## config.mk

```make
export PLATFORM = ihp-sg13g2
export DESIGN_NAME = poly_negacyclic_fold
export DESIGN_NICKNAME = d
export VERILOG_FILES = /design/src/rtl/fv_pkg.sv /design/src/rtl/poly_mod_sub.sv /design/src/rtl/poly_negacyclic_fold.sv
export SDC_FILE = /design/constraint.sdc
export NUM_CORES = 1
export LEC_CHECK = 0
export BUFFER_PORTS_ARGS = -buffer_cell sg13g2_buf_2
export CAP_MARGIN = 5
export CORE_MARGIN = 35
export CORE_UTILIZATION = 35
export CTS_CLUSTER_DIAMETER = 100
export DETAILED_ROUTE_END_ITERATION = 16
export GPL_TIMING_DRIVEN = 0
export PLACE_DENSITY = 0.58
export RECOVER_POWER = 25
export SLEW_MARGIN = 20
export SYNTH_ARGS = -nofsm -noshare
export SYNTH_HDL_FRONTEND = slang
export SYNTH_HIERARCHICAL = 1
export SYNTH_SLANG_ARGS = --single-unit
```

## constraint.sdc

```tcl
create_clock -name clk -period 7.7 [get_ports clk]
set_input_delay 0.77 -clock clk [delete_from_list [all_inputs] [get_ports clk]]
set_output_delay 0.77 -clock clk [all_outputs]
set_load 0.01 [all_outputs]
```

## src/rtl/fv_pkg.sv

```systemverilog
// Shared types and width helpers for the FV encryption datapath.
package fv_pkg;

    typedef enum logic [1:0] {
        IDLE  = 2'd0,
        LOAD  = 2'd1,
        FOLD  = 2'd2,
        DRAIN = 2'd3
    } fold_state_e;

    // One extra bit above the coefficient width holds the borrow of a - b.
    function automatic int mod_sub_width(input int qw);
        return qw + 1;
    endfunction

endpackage

```

## src/rtl/poly_mod_sub.sv

```systemverilog
// Combinational modular subtract: o_d = (i_a - i_b) mod Q, for i_a, i_b < Q.
module poly_mod_sub
    import fv_pkg::*;
#(
    parameter int             QW = 64,
    parameter logic [QW-1:0]  Q  = QW'(64'hFFFF_FFFF_0000_0001)
) (
    input  logic [QW-1:0] i_a,
    input  logic [QW-1:0] i_b,
    output logic [QW-1:0] o_d
);

    localparam int SW = mod_sub_width(QW);

    logic [SW-1:0] w_diff;
    logic          w_borrow;

    assign w_diff   = {1'b0, i_a} - {1'b0, i_b};
    // The top bit of the widened difference is set exactly when i_a < i_b.
    assign w_borrow = w_diff[SW-1];
    assign o_d      = w_diff[QW-1:0] + (w_borrow ? Q : '0);

endmodule

```

## src/rtl/poly_negacyclic_fold.sv

```systemverilog
// Folds 2N-1 linear-convolution coefficients into N coefficients mod (x^N + 1):
// c[i] = a[i] - a[i+N] mod Q, one polynomial in flight at a time.
module poly_negacyclic_fold
    import fv_pkg::*;
#(
    parameter int             N  = 16,
    parameter int             QW = 64,
    parameter logic [QW-1:0]  Q  = QW'(64'hFFFF_FFFF_0000_0001)
) (
    input  logic          clk,
    input  logic          rst_n,
    input  logic          in_valid,
    output logic          in_ready,
    input  logic [QW-1:0] in_data,
    input  logic          in_last,
    output logic          out_valid,
    input  logic          out_ready,
    output logic [QW-1:0] out_data,
    output logic          out_last,
    output logic          err
);

    localparam int IW = $clog2(2 * N);
    localparam int OW = $clog2(N);

    fold_state_e   r_state;
    logic [IW-1:0] r_in_idx;
    logic [OW-1:0] r_out_idx;
    logic          r_err;
    logic [QW-1:0] r_buf [N];

    logic          w_in_hs;
    logic          w_out_hs;
    logic          w_in_at_last;
    logic [OW-1:0] w_buf_idx;
    logic [QW-1:0] w_sub;

    assign in_ready     = (r_state == LOAD) || (r_state == FOLD);
    assign out_valid    = (r_state == DRAIN);
    assign w_in_hs      = in_valid && in_ready;
    assign w_out_hs     = out_valid && out_ready;
    assign w_in_at_last = (r_in_idx == IW'(2 * N - 2));

    // During FOLD the high half of the input stream lands on buf[k-N].
    assign w_buf_idx = (r_state == FOLD) ? OW'(r_in_idx - IW'(N)) : OW'(r_in_idx);

    assign out_data = r_buf[r_out_idx];
    assign out_last = out_valid && (r_out_idx == OW'(N - 1));
    assign err      = r_err;

    poly_mod_sub #(
        .QW (QW),
        .Q  (Q)
    ) u_mod_sub (
        .i_a (r_buf[w_buf_idx]),
        .i_b (in_data),
        .o_d (w_sub)
    );

    // NOTE: the coefficient buffer has no reset; every entry is rewritten
    // during LOAD before DRAIN can read it, so reset state is never observed.
    always_ff @(posedge clk) begin
        if (w_in_hs) begin
            r_buf[w_buf_idx] <= (r_state == FOLD) ? w_sub : in_data;
        end
    end

    // NOTE: all sequential state uses non-blocking assignments so every
    // register samples pre-edge values regardless of statement order.
    always_ff @(posedge clk) begin
        if (!rst_n) begin
            r_state   <= IDLE;
            r_in_idx  <= '0;
            r_out_idx <= '0;
            r_err     <= 1'b0;
        end else begin
            if (w_in_hs && (in_last != w_in_at_last)) begin
                r_err <= 1'b1;
            end

            case (r_state)
                IDLE: r_state <= LOAD;

                LOAD: begin
                    if (w_in_hs) begin
                        r_in_idx <= r_in_idx + 1'b1;
                        if (r_in_idx == IW'(N - 1)) begin
                            r_state <= FOLD;
                        end
                    end
                end

                FOLD: begin
                    if (w_in_hs) begin
                        if (w_in_at_last) begin
                            r_in_idx <= '0;
                            r_state  <= DRAIN;
                        end else begin
                            r_in_idx <= r_in_idx + 1'b1;
                        end
                    end
                end

                DRAIN: begin
                    if (w_out_hs) begin
                        if (r_out_idx == OW'(N - 1)) begin
                            r_out_idx <= '0;
                            r_state   <= LOAD;
                        end else begin
                            r_out_idx <= r_out_idx + 1'b1;
                        end
                    end
                end

                default: r_state <= IDLE;
            endcase
        end
    end

endmodule

```

## ihp-sg13g2_excerpts/config.mk

```make
# From ihp-sg13g2/config.mk (excerpt)
# A value set with ?= is a default, which the design's own settings replace.
export DONT_USE_CELLS += \
sg13g2_lgcp_1 \
sg13g2_sighold \
sg13g2_slgcp_1 \
sg13g2_dfrbp_2
export MIN_ROUTING_LAYER    ?= Metal2
export MAX_ROUTING_LAYER    ?= Metal5
```

## ihp-sg13g2_excerpts/tech.lef

```lef
# From ihp-sg13g2/lef/sg13g2_tech.lef (excerpt)
LAYER Metal2
  TYPE ROUTING ;
  DIRECTION VERTICAL ;
  PITCH 0.48 ;
  WIDTH 0.20 ;
END Metal2
LAYER Metal3
  TYPE ROUTING ;
  DIRECTION HORIZONTAL ;
  PITCH 0.42 ;
  WIDTH 0.20 ;
END Metal3
LAYER Metal4
  TYPE ROUTING ;
  DIRECTION VERTICAL ;
  PITCH 0.48 ;
  WIDTH 0.20 ;
END Metal4
LAYER Metal5
  TYPE ROUTING ;
  DIRECTION HORIZONTAL ;
  PITCH 0.42 ;
  WIDTH 0.20 ;
END Metal5
# From ihp-sg13g2/lef/sg13g2_stdcell.lef (excerpt)
SITE CoreSite
  CLASS CORE ;
  SIZE 0.48 BY 3.78 ;
END CoreSite
```

## ihp-sg13g2_excerpts/setRC.tcl

```tcl
# From ihp-sg13g2/setRC.tcl (excerpt)
# kohm/um and pF/um, for estimates until the routed wires are extracted.
set_layer_rc -layer Metal2 -resistance 2.53519E-03 -capacitance 1.69121E-04
set_layer_rc -layer Metal3 -resistance 1.54329E-03 -capacitance 1.82832E-04
set_layer_rc -layer Metal4 -resistance 6.31424E-04 -capacitance 1.66454E-04
set_layer_rc -layer Metal5 -resistance 6.84051E-04 -capacitance 8.57431E-05
set_wire_rc -signal -resistance 2.07259E-03 -capacitance 1.73072E-04
set_wire_rc -clock -resistance 2.48603E-03 -capacitance 1.44812E-04
```

## ihp-sg13g2_excerpts/cells.lib

```liberty
/* An excerpt, not the whole library; the values are those that the flow read. It holds, for a
   selection of cell families, the type with the most total area after synthesis of run 1. Some
   cells of the worst setup path after layout of run 1 are included. Some of that path's arcs have
   their delay table, with only the index points near the path's slews and loads. Where several
   tables fit an arc's edges, the slowest sets its delay; tables that set no delay on this path are
   left out. Other cells, attributes and tables are omitted. */
/* ihp-sg13g2/lib/sg13g2_stdcell_typ_1p20V_25C.lib */
library (sg13g2_stdcell_typ_1p20V_25C) {
  delay_model : table_lookup;
  capacitive_load_unit (1,pf);
  leakage_power_unit : "1pW";
  time_unit : "1ns";
  voltage_unit : "1V";
  input_threshold_pct_fall : 50;
  input_threshold_pct_rise : 50;
  nom_temperature : 25;
  nom_voltage : 1.2;
  output_threshold_pct_fall : 50;
  output_threshold_pct_rise : 50;
  slew_lower_threshold_pct_fall : 20;
  slew_lower_threshold_pct_rise : 20;
  slew_upper_threshold_pct_fall : 80;
  slew_upper_threshold_pct_rise : 80;
  operating_conditions (sg13g2_stdcell_typ_1p20V_25C) {
    process : 1;
    temperature : 25;
    voltage : 1.2;
  }
  lu_table_template (TIMING_DELAY_7x7ds1) {
    variable_1 : input_net_transition;
    variable_2 : total_output_net_capacitance;
  }
  cell (sg13g2_a21oi_1) {
    area : 9.072;
    pin (Y) {
      direction : "output";
      function : "!((A1*A2)+B1)";
      timing () {
        related_pin : "A1";
        timing_sense : negative_unate;
        timing_type : combinational;
        cell_rise (TIMING_DELAY_7x7ds1) {
          index_1 ("0.0966, 0.174");
          index_2 ("0.001, 0.0234, 0.039");
          values ( \
            "0.0726478, 0.211162, 0.301619", \
            "0.0867366, 0.238452, 0.33006" \
          );
        }
      }
    }
    pin (A1) {
      direction : "input";
      capacitance : 0.00301392;
    }
    pin (A2) {
      direction : "input";
      capacitance : 0.00304949;
    }
    pin (B1) {
      direction : "input";
      capacitance : 0.00287829;
    }
  }
  cell (sg13g2_buf_4) {
    area : 14.5152;
    pin (X) {
      direction : "output";
      function : "A";
      timing () {
        related_pin : "A";
        timing_sense : positive_unate;
        timing_type : combinational;
        cell_rise (TIMING_DELAY_7x7ds1) {
          index_1 ("0.0186, 0.0966, 0.174, 0.3294, 0.6408");
          index_2 ("0.001, 0.0936");
          values ( \
            "0.0708627, 0.146472", \
            "0.112562, 0.189354", \
            "0.142069, 0.221334", \
            "0.186016, 0.270647", \
            "0.250398, 0.343617" \
          );
        }
      }
    }
    pin (A) {
      direction : "input";
      capacitance : 0.00370215;
    }
  }
  cell (sg13g2_buf_8) {
    area : 23.5872;
    cell_leakage_power : 692.69;
    pin (X) {
      direction : "output";
      function : "A";
    }
    pin (A) {
      direction : "input";
      capacitance : 0.00856578;
    }
  }
  cell (sg13g2_dfrbpq_1) {
    area : 48.9888;
    cell_leakage_power : 510.516;
    pin (Q) {
      direction : "output";
      function : "IQ";
    }
    pin (CLK) {
      direction : "input";
      capacitance : 0.00276968;
    }
    pin (D) {
      direction : "input";
      capacitance : 0.00141962;
    }
    pin (RESET_B) {
      direction : "input";
      capacitance : 0.00508666;
    }
    ff (IQ,IQN) {
      clear : "RESET_B'";
      clocked_on : "CLK";
      next_state : "D";
    }
  }
  cell (sg13g2_inv_1) {
    area : 5.4432;
    pin (Y) {
      direction : "output";
      function : "!(A)";
      timing () {
        related_pin : "A";
        timing_sense : negative_unate;
        timing_type : combinational;
        cell_rise (TIMING_DELAY_7x7ds1) {
          index_1 ("0.174, 0.3294");
          index_2 ("0.001, 0.0234");
          values ( \
            "0.0494593, 0.16103", \
            "0.06145, 0.213087" \
          );
        }
      }
    }
    pin (A) {
      direction : "input";
      capacitance : 0.00286745;
    }
  }
  cell (sg13g2_mux4_1) {
    area : 38.1024;
    cell_leakage_power : 464.975;
    pin (X) {
      direction : "output";
      function : "(A0*(!S0*!S1))+(A1*(S0*!S1))+(A2*(!S0*S1))+(A3*(S0*S1))";
      timing () {
        related_pin : "S1";
        timing_sense : negative_unate;
        timing_type : combinational;
        when : "(A0 * !A2 * !S0)";
        cell_fall (TIMING_DELAY_7x7ds1) {
          index_1 ("0.3294, 0.6408");
          index_2 ("0.001, 0.0234, 0.039");
          values ( \
            "0.193493, 0.271724, 0.310685", \
            "0.236059, 0.314133, 0.353394" \
          );
        }
      }
    }
    pin (A0) {
      direction : "input";
      capacitance : 0.0027824;
    }
    pin (A1) {
      direction : "input";
      capacitance : 0.00275974;
    }
    pin (A2) {
      direction : "input";
      capacitance : 0.00278105;
    }
    pin (A3) {
      direction : "input";
      capacitance : 0.00284281;
    }
    pin (S0) {
      direction : "input";
      capacitance : 0.00824878;
    }
    pin (S1) {
      direction : "input";
      capacitance : 0.00501805;
    }
  }
  cell (sg13g2_nand2_1) {
    area : 7.2576;
    cell_leakage_power : 81.2456;
    pin (Y) {
      direction : "output";
      function : "!(A*B)";
      timing () {
        related_pin : "A";
        timing_sense : negative_unate;
        timing_type : combinational;
        cell_fall (TIMING_DELAY_7x7ds1) {
          index_1 ("0.0966, 0.174, 0.3294");
          index_2 ("0.001, 0.0234, 0.039, 0.0648");
          values ( \
            "0.0529312, 0.165599, 0.230177, 0.335584", \
            "0.0657727, 0.201198, 0.27019, 0.377409", \
            "0.083334, 0.257155, 0.338092, 0.455491" \
          );
        }
      }
    }
    pin (A) {
      direction : "input";
      capacitance : 0.00288593;
    }
    pin (B) {
      direction : "input";
      capacitance : 0.00297812;
    }
  }
  cell (sg13g2_nor4_1) {
    area : 10.8864;
    pin (Y) {
      direction : "output";
      function : "!(A+B+C+D)";
      timing () {
        related_pin : "C";
        timing_sense : negative_unate;
        timing_type : combinational;
        cell_rise (TIMING_DELAY_7x7ds1) {
          index_1 ("0.0186, 0.0966");
          index_2 ("0.001, 0.0234");
          values ( \
            "0.0976314, 0.364548", \
            "0.121566, 0.390387" \
          );
        }
      }
    }
    pin (A) {
      direction : "input";
      capacitance : 0.00298675;
    }
    pin (B) {
      direction : "input";
      capacitance : 0.003003;
    }
    pin (C) {
      direction : "input";
      capacitance : 0.00297233;
    }
    pin (D) {
      direction : "input";
      capacitance : 0.00283259;
    }
  }
  cell (sg13g2_o21ai_1) {
    area : 9.072;
    cell_leakage_power : 126.64;
    pin (Y) {
      direction : "output";
      function : "!((A1+A2)*B1)";
    }
    pin (A1) {
      direction : "input";
      capacitance : 0.00337155;
    }
    pin (A2) {
      direction : "input";
      capacitance : 0.0033406;
    }
    pin (B1) {
      direction : "input";
      capacitance : 0.00320963;
    }
  }
}
```

; Word-level counts from Yosys, hierarchy flattened
; Memories as Yosys holds them, arrays and structs flattened. A register that Yosys moved wholly into a read port is not among the register bits.
; Cells that the tools add are included.
[word_totals]
regBits = 12
ramBits = 1024
out_inout_bits = 68
word_cells = 52
mem_count = 1
[classes]
addsub = 5
eq_ne = 13
muxes = 19
n_reduce_logical = 10
[memory_table]
columns = name, words, word_bits, rd, rd_ports_with_merged_regs, write_ports, line
row1 = r_buf, 16, 64, 2, 1, 1, poly_negacyclic_fold.sv:30  ; logic [QW-1:0] r_buf [N];
[op_table]
columns = cell, n
row1 = $mux W64, 2
row2 = $sub A64 B64 Y65, 1
row3 = $add A64 B64 Y64, 1
row4 = $mux W4, 4
row5 = $mux W5, 3
row6 = $mux W2, 6
row7 = $pmux W5 S2, 1
row8 = $pmux W2 S4, 1
row9 = $ne A2 B1 Y1 const B, 3
row10 = $ne A2 B2 Y1 const B, 3
row11 = $reduce_and A6 Y1, 1
row12 = $add A5 B1 Y5 const B, 1
row13 = $eq A5 B4 Y1 const B, 1
row14 = $eq A5 B5 Y1 const B, 1
row15 = $add A4 B1 Y4 const B, 1
row16 = $eq A2 B2 Y1 const B, 2
row17 = $eq A4 B4 Y1 const B, 1
row18 = $logic_and A1 B1 Y1, 4
row19 = $sub A4 B1 Y4 const B, 1
row20 = $reduce_and A3 Y1, 1
row21 = $eq A2 B1 Y1 const B, 1
row22 = $logic_not A2 Y1, 1
row23 = $mux W1, 2
row24 = $reduce_and A2 Y1, 1
row25 = other kinds (3), 3

; Depth between registers and ports, before layout
; Gate-level depths: netlist of run 1.
; An unclocked memory read counts as a cell.
[depth]
depth_word = 7
ltp_mapped = 34
ltp_nobuf = 23

; Hierarchy
; The synthesis of run 1 kept the hierarchy.
[modules_own_cells]
columns = module, instances, cells_each, area_each_um2
row1 = poly_negacyclic_fold, 1, 4787, 102066.7
row2 = poly_mod_sub, 1, 1108, 10927.6

; Worst setup path before layout of run 1
; OpenSTA, ideal clock, no wires.
[synth_timing]
path_type = register to register
from = register with a tool-made name
to = memory r_buf[3][44]
setup_time_ns = 0.122
t_arrival_ns = 3.865
required_time_ns = 7.578
path_slack_ns = 3.712
stages_incl_launch_ff = 32
synth_period_minus_slack_ns = 3.988
path_cell_list = dfrbpq_1 -> buf_2 -> buf_2 -> buf_2 -> mux4_1 -> a22oi_1 -> nand2_1 -> inv_1 -> a22oi_1 -> a221oi_1 -> buf_2 -> o21ai_1 -> buf_4 -> a221oi_1 -> buf_4 -> nor4_2 -> nor3_2 -> o21ai_1 -> xnor2_1 -> nor4_2 -> nand4_1 -> nor4_2 -> nand3_1 -> buf_4 -> o21ai_1 -> nor2b_1 -> o21ai_1 -> xnor2_1 -> a21oi_1 -> buf_4 -> buf_4 -> o21ai_1
[synth_rtl]
columns = element, line
row1 = to (decl), poly_negacyclic_fold.sv:30

; The excerpt's cells in the synthesized netlist of run 1
[synth_cell_usage]
columns = cell_type, n, total_area_um2
row1 = dfrbpq_1, 1044, 51144.3
row2 = mux4_1, 512, 19508.4
row3 = o21ai_1, 1056, 9580.0
row4 = nand2_1, 1200, 8709.1
row5 = buf_8, 220, 5189.2
row6 = a21oi_1, 209, 1896.0
row7 = buf_4, 121, 1756.3
row8 = inv_1, 65, 353.8
row9 = nor4_1, 21, 228.6
row10 = types not in the excerpt (30), 1447, 14628.4
row11 = total, 5895, 112994.3

; Worst setup path after layout of run 1, arc by arc
; Loads are pin plus wire capacitance. Wire resistance can move a delay away from a plain table lookup.
[layout_launch]
path_type = register to register
launch_clk_at_ns = 0.4167
[layout_path_arcs]
columns = cell_type, pins, edge_in_out, input_wire_delay_ns, input_transition_ns, fanout, output_load_pF, cell_delay_ns
row1 = dfrbpq_1, CLK->Q, rise->rise, 0.0000, 0.0246, 1, 0.0073, 0.1774
row2 = buf_2, A->X, rise->rise, 0.0001, 0.0398, 4, 0.0170, 0.0908
row3 = buf_4, A->X, rise->rise, 0.0001, 0.0454, 3, 0.0453, 0.1211
row4 = buf_2, A->X, rise->rise, 0.0003, 0.0603, 8, 0.1328, 0.2639
row5 = buf_2, A->X, rise->rise, 0.0007, 0.2738, 3, 0.0959, 0.2777
row6 = buf_2, A->X, rise->rise, 0.0007, 0.2017, 8, 0.1773, 0.3713
row7 = mux4_1, S1->X, rise->fall, 0.0020, 0.3653, 1, 0.0053, 0.2134
row8 = a22oi_1, B1->Y, fall->rise, 0.0000, 0.0508, 1, 0.0042, 0.0891
row9 = nand2_1, A->Y, rise->fall, 0.0000, 0.1256, 5, 0.0358, 0.2309
row10 = inv_1, A->Y, fall->rise, 0.0010, 0.2207, 3, 0.0152, 0.1310
row11 = a22oi_1, B2->Y, rise->fall, 0.0003, 0.1091, 1, 0.0042, 0.0786
row12 = a221oi_1, A1->Y, fall->rise, 0.0000, 0.0665, 1, 0.0409, 0.4793
row13 = (+12 left out), n/a, n/a, n/a, n/a, n/a, n/a, n/a
row14 = nand4_1, A->Y, rise->fall, 0.0065, 0.0503, 2, 0.0158, 0.1881
row15 = a21oi_1, A2->Y, fall->rise, 0.0004, 0.2409, 2, 0.0103, 0.1758
row16 = nand3_1, A->Y, rise->fall, 0.0002, 0.1279, 1, 0.0034, 0.0927
row17 = buf_2, A->X, fall->fall, 0.0000, 0.0702, 5, 0.0231, 0.1150
row18 = and3_1, C->X, fall->fall, 0.0002, 0.0482, 1, 0.0043, 0.0923
row19 = nor4_1, C->Y, fall->rise, 0.0000, 0.0264, 1, 0.0052, 0.1500
row20 = a221oi_1, C1->Y, rise->fall, 0.0000, 0.1467, 1, 0.0036, 0.0692
row21 = a21oi_1, A1->Y, fall->rise, 0.0000, 0.1127, 1, 0.0335, 0.2747
row22 = buf_4, A->X, rise->rise, 0.0016, 0.2975, 7, 0.0505, 0.2211
row23 = buf_4, A->X, rise->rise, 0.0011, 0.0737, 3, 0.0153, 0.1121
row24 = buf_1, A->X, rise->rise, 0.0001, 0.0341, 8, 0.0467, 0.1867
row25 = a21oi_1, A2->Y, rise->fall, 0.0009, 0.1952, 1, 0.0034, 0.1080
[layout_capture]
t_arrival_ns = 7.5157
required_time_ns = 7.9887
path_slack_ns = 0.4731

==> results of run 1 <==
-- placed cells by master, fill, tap and decap left out, drive strengths merged, types with 29 or more instances in the layout --
| cell | instances |
|---|---|
| and2 | 44 |
| nor2 | 172 |
| buf | 1422 |
| o21ai | 1056 |
| nand2b | 85 |
| a221oi | 29 |
| nor3 | 47 |
| nand4 | 36 |
| tiehi | 1044 |
| dfrbpq | 1044 |
| a21oi | 210 |
| nor2b | 145 |
| inv | 66 |
| a22oi | 270 |
| xnor2 | 109 |
| nand3 | 46 |
| nand2 | 1201 |
| xor2 | 53 |
| mux4 | 512 |
-- repair_timing --
action | in CTS | in global routing
setup endpoints to repair | 431 | 117
setup buffers | 5 | 5
hold buffers | 0 | 0
pin swaps | 2 | 4
gates resized for setup | 3 | 11
-- critical path: cells and delay by family (launching register included) --
family                    cells  cell delay (ps)
and+or+nand+nor               9             1810
buffers and inverters        13             2540
DFF                           1              180
muxes                         1              210
xor gates and xnor gates      1              190
AOI/OAI and AO/OA            11             2140
-- stage by stage --
| step | hold WS, ps | util (%) |
|---|---|---|
| after global routing | 305.8 | 41.61 |
| after detailed placement | 286.1 | 39.11 |
| after global placement | 280.2 | 38.08 |
| final | 293.5 | 41.61 |
| after floorplan | 271.5 | - |
| after CTS | 293.6 | 41.74 |
-- worst min-delay path by stage --
stage	startpoint	to	slack, ps	cells after the start
after floorplan	r_buf[12][43]	r_buf[12][43]	270	2
after global placement	r_buf[1][44]	r_buf[1][44]	280	2
after detailed placement	r_buf[8][4]	r_buf[8][4]	290	2
after CTS	r_buf[8][4]	r_buf[8][4]	290	2
after global routing	r_buf[14][61]	r_buf[14][61]	310	2
final	r_buf[8][44]	r_buf[8][44]	290	2
-- cell type report --
cell class | instances | area [um2] | share of cell area (%)
clock buffer | 184 | 8324 | 6.255
sequential | 1044 | 51140 | 38.43
buffer | 641 | 9025 | 6.782
tie | 1044 | 7577 | 5.694
clock inverter | 1 | 5.443 | 0.004090
timing repair buffer | 599 | 4552 | 3.421
multi-input combinational | 4144 | 52080 | 39.14
inverter | 65 | 353.8 | 0.2659
antenna | 3 | 16.33 | 0.01227
-- report_power, final --
part	switching [mW]	internal (mW)
combinational	1.19	0.844
sequential	0.148	7.75
clock	1.81	3.47
total	3.15	12.1
-- flip-flops by register name, indices dropped and copies added (netlist names), named ones only --
name and flops:
r_buf 1024, r_state 2, r_out_idx 4, err 1, r_in_idx 5
-- routing by layer --
metal / routed length (um) / GRT usage (%) / vias to the layer above / share of wire [%]
Metal1: - / - / 25140 / -
Metal2: 171600 / 25.38 / 25760 / 46
Metal3: 168700 / 18.74 / 2399 / 46
Metal4: 26590 / 1.437 / 99 / 7.2
Metal5: 2517 / 0.2502 / - / 0.68
-- cells by family (layout without fill, tap and decap cells) --
kind of cell,Yosys count,after routing,share of synthesized area [%]
buf+inv,706,1490,8.663
flops,1044,1044,45.26
xor+xnor,162,162,2.081
other cells,1,1047,0.006423
compound gates,1592,1592,13.44
simple gates,1871,1871,13.17
mux,519,519,17.38
==> results.json, run 1 <==
{
  "drive_gt1_share_pct": 9.428,
  "wl_per_cell_um": 47.82,
  "netlist.area_leader.share_pct": 45.26,
  "yosys-top-cells-area": "dfrbpq_1 45%, mux4_1 17%, o21ai_1 8.5%",
  "netlist_top_cells_count": "1200 x nand2_1, 1056 x o21ai_1, 1044 x dfrbpq_1",
  "cp.required_ps": 7990,
  "clockBufferDepth": 4,
  "post-route-period-util_pct": 93.86,
  "num_io_pins": 137,
  "start_util_pct": 35.33,
  "postSynthCellCount": 5895,
  "die_y_um": 638.2,
  "placed_cell_area_um2": 125100,
  "crit_slowest_cell": "a221oi_1",
  "cts-root-buf": "buf_16",
  "drv_cap": 0,
  "routed_wl_um": 369400,
  "power_leakage_nw": 12460,
  "final_max_slew_viol_count": 0,
  "row_count": 149,
  "syn_to_final_growth_pct": 17.76,
  "dieWidth_um": 638.2,
  "period_needed_ps": 7227,
  "hp-class": "reg -> reg",
  "power_density_nw_per_um2": 114.4,
  "grt_usage_pct": 11.28,
  "start_kind": "flip-flop",
  "clock_skew_ps": 15.20,
  "fmax_mhz": 138.4,
  "worstMarginPinSlew_ps": 853.0,
  "dp_slack_ps": -1004,
  "gp_congestion": 0.4851,
  "dieArea_um2": 407300,
  "clk_latency_ps": 430,
  "endpoint": "r_buf[11][63]",
  "fin_cells": 7725,
  "port_buffers": 134,
  "relSlewSlack_pct": 65.98,
  "drtIter0Drc": 4433,
  "setup_viol": 0,
  "final_area_um2": 133100,
  "worst_slack_ps": 473.1,
  "clkTransAtPathRegs_ps": 30,
  "reg2reg_depth": 35,
  "synth_most_common_cell": "nand2_1",
  "cp_max_fo": 8,
  "dr.pass1.iters": 5,
  "drc": 0,
  "grt_pass1_wl_um": 496700,
  "via_per_inst": 6.913,
  "dp_hpwl_um": 305900,
  "syn_area_um2": 113000,
  "final_nets": 7788,
  "rsz0062_at_grt": "no",
  "max_stage_delay_ps": 480,
  "end_kind": "flip-flop",
  "yosysUniqueCellTypes": 39,
  "tritoncts": "done",
  "reg2reg_slack_ps": 470,
  "synthFlopType": "dfrbpq_1",
  "ir_drop_mv": 10.07,
  "violations": "max-fanout violations",
  "dp_cells": 7527,
  "drv_fanout": 1,
  "nWellTaps": 0,
  "fin_setup_tns_ps": 0,
  "rr_endpoint": "r_buf[11][63]",
  "status": "complete, but fails checks",
  "grt_pass1_vias": 52020,
  "fill_cells": 19210,
  "ys_seq_elements": 1044,
  "yosysWarnings": 4,
  "vias": 53410,
  "grt_overflow": 0,
  "worst_path_most_repeated_cell": "buf_2",
  "total_power_mw": 15.22,
  "numCtsBuffers": 180,
  "cts_sinks": 1044,
  "h-tree-depth": 5,
  "crit_arrival_ps": 7520,
  "syn_avg_cell_area_um2": 19.17,
  "grt_max_degree": 17,
  "hold_viol_final": 0,
  "ys_seq_area_share_pct": 45.26,
  "antenna_found_initial": 9,
  "final_antenna_net_count": 0,
  "yosysTopAreaCell": "dfrbpq_1",
  "critPathKind": "reg -> reg",
  "fp.coreArea_um2": 319800
}
(Power assumes the default switching activity.)
==> run 2: changes to the inputs <==
Settings changed: BUFFER_PORTS_ARGS -buffer_cell sg13g2_buf_2 to not set, CORE_ASPECT_RATIO set to 2, DONT_BUFFER_PORTS set to 1, GPL_TIMING_DRIVEN 0 to not set.
==> run 2 against run 1 <==
Global-route usage shrank 2.3 points. Sequential share of layout area increased by 2.5 points. Routed wire length down 19%. Core utilization is 2.6 points lower. Cell count shrank 6.3%. Critical path depth shrank 5. Critical endpoint is now r_buf[4][63]. Register-to-register slack better by 350 ps. The run still ends with max-fanout violations unresolved. Die area is 1.2% higher. Clock skew is 0.77 ps higher. Flip-flop and latch count unchanged.
==> results.json, run 2 (synthesized netlist as in run 1, its figures left out) <==
{
  "top_regs": "r_buf: 1024 flops, r_in_idx: 5 flops, r_out_idx: 4 flops",
  "final_antenna_net_count": 0,
  "rsz0062_at_grt": "no",
  "grt_max_degree": 19,
  "syn_to_final_growth_pct": 10.51,
  "gp_congestion": 0.5063,
  "h-tree-depth": 5,
  "die_y_um": 873.6,
  "status": "complete, but fails checks",
  "nWellTaps": 0,
  "violations": "max-fanout violations",
  "post_cts_resized": 0,
  "cts_sinks": 1044,
  "drv_fanout": 1,
  "dp_slack_ps": 835.7,
  "cts_setup_buffers": 0,
  "ir_drop_mv": 4.194,
  "tritoncts": "done",
  "hold_viol_final": 0,
  "crit_family": "compound AO/OA/AOI/OAI gates",
  "hp-class": "reg -> reg",
  "end_kind": "flip-flop",
  "final_max_slew_viol_count": 0,
  "max_stage_delay_ps": 410,
  "setup_viol": 0,
  "cp.required_ps": 7970,
  "worstMarginPinSlew_ps": 996.7,
  "dieArea_um2": 412100,
  "antenna_found_initial": 4,
  "drive_gt1_share_pct": 2.911,
  "grt_overflow": 0,
  "grt_pass1_vias": 47610,
  "num_io_pins": 137,
  "relSlewSlack_pct": 60.25,
  "start_kind": "flip-flop",
  "worst_slack_ps": 819.3,
  "post-route-period-util_pct": 89.36,
  "clkTransAtPathRegs_ps": 30,
  "fin_setup_tns_ps": 0,
  "clockBufferDepth": 4,
  "dr.pass1.iters": 6,
  "port_buffers": 0,
  "power_density_nw_per_um2": 119.8,
  "crit_slowest_cell": "a21oi_1",
  "power_leakage_nw": 12830,
  "final_cell_mix": "1201 x nand2_1, 1056 x o21ai_1, 1044 x dfrbpq_1, 1044 x tiehi, 720 x buf_1",
  "grt_pass1_wl_um": 417700,
  "use_metal2_pct": 25.01,
  "use_metal4_pct": 1.132,
  "dp_hpwl_um": 239700,
  "critPathKind": "reg -> reg",
  "via_per_inst": 7.088,
  "clock_skew_ps": 15.98,
  "top_usage_layer": "Metal2",
  "largest-register": "r_buf",
  "critPathBufInv": 8,
  "dieWidth_um": 471.8,
  "reg2reg_slack_ps": 820,
  "cts-root-buf": "buf_16",
  "grt_use_metal3_pct": 11.33,
  "grt_usage_pct": 9.023,
  "drv_cap": 0,
  "worst_path_most_repeated_cell": "buf_1",
  "cp_max_fo": 8,
  "drc": 0,
  "crit_arrival_ps": 7150,
  "numCtsBuffers": 172,
  "start_util_pct": 35.31,
  "largest_reg_flops": 1024,
  "final_nets": 7275,
  "row_count": 211,
  "mostFrequentLayoutCell": "nand2_1",
  "vias": 51320,
  "fp.coreArea_um2": 320100,
  "fmax_mhz": 145.3,
  "drtIter0Drc": 4427,
  "period_needed_ps": 6881,
  "routed_wl_um": 298000,
  "wl_per_cell_um": 41.16,
  "clk_latency_ps": 400,
  "cts-hold-fix-buffers": 0
}
run 2: worst paths after layout:
check,to,from,depth (start not counted)
setup / recovery,r_buf[4][63],flip-flop,30
hold / removal,r_buf[15][47],r_buf[15][47],2
hold reg to reg,r_buf[15][47],r_buf[15][47],2
setup reg to reg,r_buf[4][63],flip-flop,30
run 2: metal layers:
layer	share of wire [%]	wire length [um]	up-vias
Metal1	-	-	24160
Metal2	56	167900	24840
Metal4	8.2	24580	19
Metal3	35	105400	2301
Metal5	0.046	136	-
run 2: worst reg2reg max path: cells and delay by family (launching register included):
family	cells	stage delay (ps)
AO/OA/AOI/OAI	10	2060
buffers and inverters	8	2030
flip-flops	1	370
multiplexers	1	320
AND/OR/NAND/NOR	11	2000
run 2: report_power, final:
part | internal, mW | total [mW] | switching [mW]
clock network | 3.42 | 5.23 | 1.80
logic | 0.753 | 1.82 | 1.06
registers | 7.75 | 7.91 | 0.167
run 2: metrics by stage:
step	instances	area, um2	util, %	total power [mW]	hold slack, ps
after floorplan	6938	120600	-	9.298	271.5
after global placement	7031	116500	36.41	9.748	280.0
after detailed placement	7032	116500	36.41	9.768	288.3
after CTS	7214	124800	38.98	14.95	293.7
after global routing	7218	124800	38.98	15.36	305.3
final	7240	124900	39.02	14.96	293.6
run 2: cell type report:
type | instances | area [um2]
fill | 19600 | 195200
multi-input combinational | 4144 | 52040
sequential | 1044 | 51140
clock buffer | 181 | 8210
tie | 1044 | 7577
timing repair buffer | 735 | 5396
inverter | 65 | 353.8
antenna | 26 | 141.5
clock inverter | 1 | 10.89
